File: src/rtl/uart_alu_sequencer.sv
// Sequencer for the UART-RX -> ALU -> UART-TX path: gathers A, B and opcode,
// waits out the ALU latency, launches one TX byte and recovers from lost bytes.
module uart_alu_sequencer #(
    parameter int DBIT    = 8,
    parameter int NB_OP   = 6,
    parameter int NB_TO   = 16,
    parameter int TIMEOUT = 50000,
    parameter int ALU_LAT = 1
) (
    input  logic             i_clk,
    input  logic             i_reset,
    input  logic             i_rx_done_tick,
    input  logic [DBIT-1:0]  i_rx_data,
    input  logic [DBIT-1:0]  i_alu_result,
    input  logic             i_tx_done_tick,
    output logic [DBIT-1:0]  o_data_a,
    output logic [DBIT-1:0]  o_data_b,
    output logic [NB_OP-1:0] o_operation,
    output logic             o_tx_start,
    output logic [DBIT-1:0]  o_tx_data,
    output logic             o_busy,
    output logic             o_timeout_err,
    output logic             o_overrun_err
);

    localparam int NB_LAT = (ALU_LAT > 1) ? $clog2(ALU_LAT) : 1;
    localparam logic [NB_TO-1:0]  TO_LAST  = NB_TO'(TIMEOUT - 1);
    localparam logic [NB_LAT-1:0] LAT_LAST = NB_LAT'(ALU_LAT - 1);

    typedef enum logic [2:0] {
        GET_A,
        GET_B,
        GET_OP,
        EXEC,
        WAIT_TX
    } state_t;

    state_t            state, state_nxt;
    logic [DBIT-1:0]   data_a_nxt, data_b_nxt, tx_data_nxt;
    logic [NB_OP-1:0]  operation_nxt;
    logic              tx_start_nxt, timeout_nxt, overrun_nxt;
    logic              ov_pend, ov_pend_nxt;
    logic [NB_TO-1:0]  tocnt, tocnt_nxt;
    logic [NB_LAT-1:0] latcnt, latcnt_nxt;
    logic              expired;

    assign expired = (tocnt == TO_LAST);
    assign o_busy  = (state != GET_A);

    always_ff @(posedge i_clk or negedge i_reset) begin
        if (!i_reset) begin
            state         <= GET_A;
            o_data_a      <= '0;
            o_data_b      <= '0;
            o_operation   <= '0;
            o_tx_data     <= '0;
            o_tx_start    <= 1'b0;
            o_timeout_err <= 1'b0;
            o_overrun_err <= 1'b0;
            ov_pend       <= 1'b0;
            tocnt         <= '0;
            latcnt        <= '0;
        end else begin
            state         <= state_nxt;
            o_data_a      <= data_a_nxt;
            o_data_b      <= data_b_nxt;
            o_operation   <= operation_nxt;
            o_tx_data     <= tx_data_nxt;
            o_tx_start    <= tx_start_nxt;
            o_timeout_err <= timeout_nxt;
            o_overrun_err <= overrun_nxt;
            ov_pend       <= ov_pend_nxt;
            tocnt         <= tocnt_nxt;
            latcnt        <= latcnt_nxt;
        end
    end

    always_comb begin
        state_nxt     = state;
        data_a_nxt    = o_data_a;
        data_b_nxt    = o_data_b;
        operation_nxt = o_operation;
        tx_data_nxt   = o_tx_data;
        tx_start_nxt  = 1'b0;
        timeout_nxt   = 1'b0;
        overrun_nxt   = ov_pend;
        ov_pend_nxt   = 1'b0;
        tocnt_nxt     = tocnt;
        latcnt_nxt    = latcnt;
        unique case (state)
            GET_A: begin
                tocnt_nxt = '0;
                if (i_rx_done_tick) begin
                    data_a_nxt = i_rx_data;
                    state_nxt  = GET_B;
                end
            end
            GET_B: begin
                if (i_rx_done_tick) begin
                    data_b_nxt = i_rx_data;
                    tocnt_nxt  = '0;
                    state_nxt  = GET_OP;
                end else if (expired) begin
                    timeout_nxt = 1'b1;
                    tocnt_nxt   = '0;
                    state_nxt   = GET_A;
                end else begin
                    tocnt_nxt = tocnt + NB_TO'(1);
                end
            end
            GET_OP: begin
                if (i_rx_done_tick) begin
                    operation_nxt = i_rx_data[NB_OP-1:0];
                    latcnt_nxt    = '0;
                    tocnt_nxt     = '0;
                    state_nxt     = EXEC;
                end else if (expired) begin
                    timeout_nxt = 1'b1;
                    tocnt_nxt   = '0;
                    state_nxt   = GET_A;
                end else begin
                    tocnt_nxt = tocnt + NB_TO'(1);
                end
            end
            EXEC: begin
                latcnt_nxt = latcnt + NB_LAT'(1);
                if (latcnt == LAT_LAST) begin
                    tx_data_nxt  = i_alu_result;
                    tx_start_nxt = 1'b1;
                    state_nxt    = WAIT_TX;
                    // defer a colliding overrun so it never lands on tx_start
                    ov_pend_nxt  = i_rx_done_tick;
                end else begin
                    overrun_nxt = i_rx_done_tick;
                end
            end
            WAIT_TX: begin
                if (i_rx_done_tick) begin
                    overrun_nxt = 1'b1;
                end
                if (i_tx_done_tick) begin
                    state_nxt = GET_A;
                end
            end
            default: state_nxt = GET_A;
        endcase
    end

endmodule
File: config.mk
export PLATFORM = asap7
export DESIGN_NAME = uart_alu_sequencer
export DESIGN_NICKNAME = d
export VERILOG_FILES = /design/src/rtl/uart_alu_sequencer.sv
export SDC_FILE = /design/constraint.sdc
export NUM_CORES = 1
export LEC_CHECK = 0
export BUFFER_PORTS_ARGS = -buffer_cell BUFx3_ASAP7_75t_R
export CORE_ASPECT_RATIO = 1.2
export CORE_MARGIN = 1
export CORE_UTILIZATION = 40
export CORNER = TC
export CTS_BUF_LIST = BUFx4_ASAP7_75t_R BUFx8_ASAP7_75t_R
export DETAILED_ROUTE_END_ITERATION = 16
export SLEW_MARGIN = 0
export SYNTH_ARGS = -nofsm -noshare
export SYNTH_HDL_FRONTEND = slang
export SYNTH_SLANG_ARGS = --single-unit
File: constraint.sdc
# times in ps, capacitances in fF
create_clock -name i_clk -period 344 [get_ports i_clk]
set_input_delay 68.8 -clock i_clk [delete_from_list [all_inputs] [get_ports i_clk]]
set_output_delay 68.8 -clock i_clk [all_outputs]
set_load 1 [all_outputs]
==> impl_metrics.csv, run 1 <==
group,metric,value,unit
run_status,result_of_the_run,"finished clean",
timing,fmax,3080,MHz
floorplanning,dieHeight,12.9,um
grt,grt_pass1_vias,2577,
floorplanning,die_outline_width,11.1,um
routing,detail_route.drc_violations,0,
worst_setup_path,worst-r2r-cell-count,4,
layout,final_net_count,400,
grt,track_usage,6.39,%
layout,num_antenna_cells,0,
timing,final_hold_viol_count,0,
routing,m2Wirelength,285,um
routing,num_vias,2727,
layout,multi_input_area,15.6,um^2
logic_synthesis,synthesized_area_fraction_occupied_by_ao_oa_aoi_and_oai_cells,18.9,%
floorplanning,floorplan.die_area,142,um^2
logic_synthesis,synth_comb_area_leader,"simple AND/OR/NAND/NOR gates",
placed_design,place.detailed.hpwl,514,um
timing,slew_headroom,49.0,%
logic_synthesis,seq_area_frac_synth,51.9,%
timing,layout_worst_path_cycle_share,94.5,%
grt,wire_length_of_the_first_global_routing_pass,1.19,mm
layout,ratio_of_cells_with_drive_above_1_in_the_final_layout,27.4,%
hold_path,hp-class,"in -> reg",
worst_setup_path,critPathSlowestCell,"DFFASRHQNx1_ASAP7_75t_R",
worst_setup_path,path_buf_inv,2,
clock_network,cts.sinks,54,
timing,setup_viol,0,
timing,drv_slew,0,
timing,timing_worst_slew_pin_value,163,ps
logic_synthesis,avgSynthCellArea,0.143,um^2
placed_design,gp_routability_congestion,0.500,
worst_setup_path,reg2reg_from,"tocnt[2]",
clock_network,cts_hold_buffers,0,
routing,route.detailed.vias_per_inst,5.97,
logic_synthesis,post_synth_and_or_nand_nor_area_fraction,20.0,%
routing,m3_wirelength,347,um
logic_synthesis,syn-cell-area,39.4,um^2
timing,tns,0,ps
logic_synthesis,syn-instance-count,275,
timing,grt_setup_unrepaired,"no",
logic_synthesis,synth-xor-area-share,0.813,%
power_and_ir_drop,vdd_ir_drop_max,0.00464,V
worst_setup_path,rr_endpoint,"tocnt[9]",
worst_setup_path,timing.critical_path.fanout_max,10,
layout,flow.area_growth_from_synthesis,23.5,%
clock_network,cts_inserted_buffers,5,
routing,detail_route.wl_per_cell,1.55,um
hold_path,hold_path.startpoint,"i_rx_data[7]",
routing,drt_iter0_markers,46,
clock_network,cts-resized-gates,0,
clock_network,worstSkewPairLatency,59,ps
routing,detailroute.wirelength.m4,57,um
floorplanning,fp.coreArea,95.0,um^2
layout,layout.area.seq,20.5,um^2
layout,utilization,51.3,%
worst_setup_path,worstPathArrival,256,ps
worst_setup_path,required_arrival_time_at_the_worst_endpoint,275,ps
worst_setup_path,worst_path_cell_trace,"AND3x1 -> INVx1 -> BUFx3",
timing,clock_skew_after_layout,4.23,ps
layout,most-common-layout-cells,"BUFx3_ASAP7_75t_R, DFFASRHQNx1_ASAP7_75t_R, TIEHIx1_ASAP7_75t_R",
floorplanning,start_util,41.5,%
logic_synthesis,yosys.area.top_type_share,51.9,%
clock_network,htreeDepth,2,
power_and_ir_drop,power_density,15100,mW/mm^2
routing,ant_nets,0,
hold_path,hold-path-cell-count,2,
logic_synthesis,ys_types,27,
worst_setup_path,path_delay_family,"flip-flops",
logic_synthesis,synth_seq_cells,54,
logic_synthesis,synthesis.yosys.warnings,1,
layout,n_fill_cell,555,
timing,fin_crit,325,ps
clock_network,clockBufferDepth,2,
worst_setup_path,cpPeakStageDelay,92,ps
clock_network,clock-root-buffer,"BUFx4_ASAP7_75t_R",
logic_synthesis,yosys-top-cells-area,"DFFASRHQNx1_ASAP7_75t_R, AO21x1_ASAP7_75t_R, NOR2x1_ASAP7_75t_R, INVx1_ASAP7_75t_R, OAI21x1_ASAP7_75t_R",
clock_network,clk_transition_reported_paths,27,ps
routing,postRouteWirelength,709,um
layout,most_common_library_cell_in_the_layout_ignoring_fill_and_taps,"BUFx3_ASAP7_75t_R",
worst_setup_path,setup.worst_path.class,"reg -> out",
floorplanning,design.portCount,54,
grt,grt_max_degree,55,
logic_synthesis,library_cell_occupying_the_most_area_in_the_post_synthesis_netlist,"DFFASRHQNx1_ASAP7_75t_R",
grt,total_overflow_reported_by_the_global_router,0,
worst_setup_path,reg2reg_setup_slack,19,ps
worst_setup_path,timing.critical_path.to_type,"output port",
power_and_ir_drop,static-leakage-power,32.3,nW
clock_network,postCtsSetupRepairBufs,0,
logic_synthesis,post_synth_fa_ha_maj_area_fraction,0,%
hold_path,min_delay_worst_endpoint,"o_data_a[7]",
routing,first_pass_iteration_count_of_the_detailed_router,2,
job,cap_violations,0,
floorplanning,core.rowCount,39,
worst_setup_path,cp-start-kind,"flop",
placed_design,numPortBuffers,53,
clock_network,tritoncts_clock_tree,"built",
worst register-to-register path, stage delays in order, from the launching register on:
cell	delay [ps]
DFFASRHQNx1_ASAP7_75t_R	76
OR4x1_ASAP7_75t_R	61
OR5x1_ASAP7_75t_R	98
XOR2x2_ASAP7_75t_R	57
OA21x2_ASAP7_75t_R	21
worst max path at each step:
stage	depth (start not counted)	end	slack (ps)	from
after floorplan	6	tocnt[9]	48	tocnt[1]
after global placement	4	tocnt[9]	25	tocnt[2]
after detailed placement	4	tocnt[9]	23	tocnt[2]
after CTS	3	o_busy	15	state[1]
after global routing	3	o_busy	7	state[0]
final	3	o_busy	19	state[1]
report_power, final:
part / switching (mW) / internal (mW)
combinational: 0.170 / 0.187
sequential: 0.0440 / 0.246
clock: 0.0530 / 0.0364
state kept, by name, indices dropped and copies added (netlist names):
| signal | cells |
|---|---|
| tocnt | 16 |
| state | 3 |
| o_overrun_err | 1 |
| o_data_a | 8 |
| ov_pend | 1 |
| o_tx_data | 8 |
| latcnt | 1 |
| o_tx_start | 1 |
| o_data_b | 8 |
| o_operation | 6 |
| o_timeout_err | 1 |
through the flow:
| stage | setup WS [ps] | hold slack (ps) | cells | cell area, um^2 | power [mW] |
|---|---|---|---|---|---|
| after floorplan | 48.4 | 47.6 | 328 | 41.8 | 0.538 |
| after global placement | 25.4 | 63.4 | 451 | 48.0 | 0.653 |
| after detailed placement | 22.6 | 63.9 | 451 | 48.0 | 0.656 |
| after CTS | 15.2 | 26.0 | 457 | 48.7 | 0.745 |
| after global routing | 6.59 | 23.7 | 457 | 48.7 | 0.770 |
| final | 19.0 | 27.2 | 457 | 48.7 | 0.736 |
final cells by class:
class | instances | area share (%)
Clock buffer | 6 | 1.41
Inverter | 48 | 4.31
Multi-Input combinational cell | 158 | 32.1
Sequential cell | 54 | 42.0
Tap cell | 78 | 4.67
Tie cell | 54 | 4.85
Timing Repair Buffer | 59 | 10.6
kinds of logic (layout without fill, tap and decap cells):
logic type	after synthesis	count (layout)
AOI/OAI and AO/OA	70	70
xor gates and xnor gates	2	2
buffers and inverters	62	113
DFF	54	54
other	1	54
and+or+nand+nor	86	86
routing by layer:
layer  global-route usage (%)  part of all wire (%)  up-vias
M1                          -                     -     1069
M2                       14.4                    40     1498
M3                       12.8                    49      130
M4                       2.20                   8.0       28
M5                       1.93                   2.7        2
M6                          0                     0        0
M7                          0                     0        -
cells in the mapped netlist (all sizes together):
cell type,count
AND2,13
AND3,5
AND4,4
AND5,1
AO21,34
AO211,1
AO221,1
AO32,3
BUF,14
DFFASRHQN,54
INV,48
NAND2,6
NOR2,25
OA21,8
OA211,9
OA31,2
OAI21,11
OAI22,1
OR2,4
OR3,14
OR4,9
OR5,5
TIEHI,1
XNOR2,1
XOR2,1
Note: power is estimated with default switching activity, not from simulation.
==> inputs of run 2 (changes only) <==
- CORE_UTILIZATION: 40 -> 49
- GPL_TIMING_DRIVEN: unset -> 0
- PLACE_DENSITY: unset -> 0.73
==> impl_metrics.csv, run 2 (same netlist as run 1, synthesis figures left out) <==
group,metric,value,unit
grt,total_overflow_reported_by_the_global_router,0,
worst_setup_path,timing.critical_path.fanout_max,10,
timing,clock_skew_after_layout,4.22,ps
timing,postLayoutSetupSlackWorst,22.9,ps
grt,track_usage,7.43,%
routing,detail_route.wl_per_cell,1.58,um
routing,drt_iter0_markers,97,
worst_setup_path,setup.worst_path.class,"reg -> reg",
job,cap_violations,0,
timing,fmax,3110,MHz
placed_design,gp_routability_congestion,0.530,
clock_network,clk_transition_reported_paths,29,ps
layout,finish.cell_count_without_fillers,460,
routing,m2Wirelength,264,um
floorplanning,fp.coreArea,79.3,um^2
timing,fin_crit,321,ps
hold_path,hold-path-cell-count,2,
hold_path,hp-class,"in -> reg",
layout,num_antenna_cells,0,
worst_setup_path,rr_endpoint,"tocnt[9]",
routing,ant_nets,0,
clock_network,tritoncts_clock_tree,"built",
routing,m3_wirelength,359,um
placed_design,number_of_placed_instances_taps_included,453,
timing,timing_worst_slew_pin_value,161,ps
worst_setup_path,path_delay_family,"simple AND/OR/NAND/NOR gates",
clock_network,clockBufferDepth,2,
timing,grt_setup_unrepaired,"no",
routing,postRouteWirelength,726,um
layout,most-common-layout-cells,"BUFx3_ASAP7_75t_R, DFFASRHQNx1_ASAP7_75t_R, TIEHIx1_ASAP7_75t_R",
placed_design,numPortBuffers,53,
floorplanning,core.rowCount,36,
timing,whs,24.8,ps
worst_setup_path,critPathSlowestCell,"OR5x1_ASAP7_75t_R",
worst_setup_path,path_buf_inv,2,
timing,tns,0,ps
power_and_ir_drop,static-leakage-power,33.4,nW
timing,layout_worst_path_cycle_share,93.3,%
clock_network,cts_hold_buffers,0,
clock_network,cts_inserted_buffers,5,
floorplanning,start_util,49.8,%
hold_path,min_delay_worst_endpoint,"o_data_a[7]",
routing,num_vias,2770,
layout,largest_register_ff_count,16,
layout,flow.area_growth_from_synthesis,24.9,%
floorplanning,design.portCount,54,
worst_setup_path,timing.critical_path.to_type,"flop",
floorplanning,dieHeight,11.8,um
timing,drv_slew,0,
worst_setup_path,cp_common_cell,"BUFx6f_ASAP7_75t_R",
worst_setup_path,required_arrival_time_at_the_worst_endpoint,388,ps
worst_setup_path,cp-start-kind,"flop",
worst_setup_path,cpPeakStageDelay,69,ps
timing,final_hold_viol_count,0,
hold_path,hold_path.startpoint,"i_rx_data[7]",
clock_network,cts.sinks,54,
worst_setup_path,path_depth,6,
layout,largest-register,"tocnt",
placed_design,pre_cts_slack,29.0,ps
routing,detailroute.wirelength.m4,71,um
routing,route.detailed.vias_per_inst,6.02,
routing,detail_route.drc_violations,0,
grt,wire_length_of_the_first_global_routing_pass,1.15,mm
power_and_ir_drop,power_density,15200,mW/mm^2
worst_setup_path,reg2reg_from,"tocnt[1]",
floorplanning,die_outline_width,10.2,um
layout,ratio_of_cells_with_drive_above_1_in_the_final_layout,29.1,%
worst_setup_path,reg2reg_setup_slack,23,ps
layout,final_net_count,408,
floorplanning,floorplan.die_area,121,um^2
placed_design,place.detailed.hpwl,529,um
clock_network,worstSkewPairLatency,59,ps
worst_setup_path,worst_path_cell_trace,"BUFx6f -> OR4x1 -> OR5x1 -> BUFx6f -> XOR2x2 -> OA21x2",
routing,first_pass_iteration_count_of_the_detailed_router,3,
grt,grt_pass1_vias,2573,
clock_network,cts-resized-gates,0,
power_and_ir_drop,vdd_ir_drop_max,0.00377,V
clock_network,clock-root-buffer,"BUFx4_ASAP7_75t_R",
worst_setup_path,worstPathArrival,365,ps
grt,grt_max_degree,55,
timing,setup_viol,0,
run_status,result_of_the_run,"finished clean",
worst_setup_path,worst-r2r-cell-count,6,
timing,slew_headroom,49.8,%
clock_network,htreeDepth,2,
clock_network,postCtsSetupRepairBufs,0,
==> run 2: changes by cell type in the layout (fill, tap and decap cells not counted), sizes merged <==
cell / change
BUF: +8
INV: +1
==> run 2: worst max-delay path by stage <==
| stage | startpoint | end | slack, ps |
|---|---|---|---|
| after CTS | tocnt[1] | tocnt[9] | 23 |
| after global routing | tocnt[1] | tocnt[9] | 14 |
| final | tocnt[1] | tocnt[9] | 23 |
| after global placement | tocnt[1] | tocnt[9] | 31 |
| after floorplan | tocnt[1] | tocnt[9] | 48 |
| after detailed placement | tocnt[1] | tocnt[9] | 29 |
==> run 2: per-layer routing <==
metal	track usage (%)	vias up	share of wire (%)
M1	-	1086	-
M2	16.2	1513	36
M3	15.4	138	49
M4	2.46	33	9.8
M5	2.30	0	4.3
M6	0	0	0
M7	0	-	0
==> run 2: area by class of cell <==
class / instances / area (um^2)
flip-flops and latches: 54 / 20.5
inverters: 48 / 2.10
clock buffers: 6 / 0.685
fillers: 445 / 30.0
well taps: 72 / 2.10
clock inverters: 1 / 0.0729
repair buffers: 53 / 4.64
plain buffers: 14 / 1.18
tie cells: 54 / 2.36
multi-input cells: 158 / 15.6
==> run 2: report_power, final <==
group | total, mW | switching [mW] | internal, mW
logic | 0.371 | 0.180 | 0.191
clock network | 0.0939 | 0.0563 | 0.0375
registers | 0.284 | 0.0381 | 0.245
total | 0.748 | 0.274 | 0.474
==> run 2: metrics by stage <==
step                      util [%]  area (um^2)  total power [mW]
after global routing          62.1         49.3             0.778
after CTS                     62.1         49.3             0.753
after global placement        61.2         48.5             0.656
final                         62.1         49.3             0.748
after floorplan                  -         41.8             0.538
after detailed placement      61.2         48.5             0.660
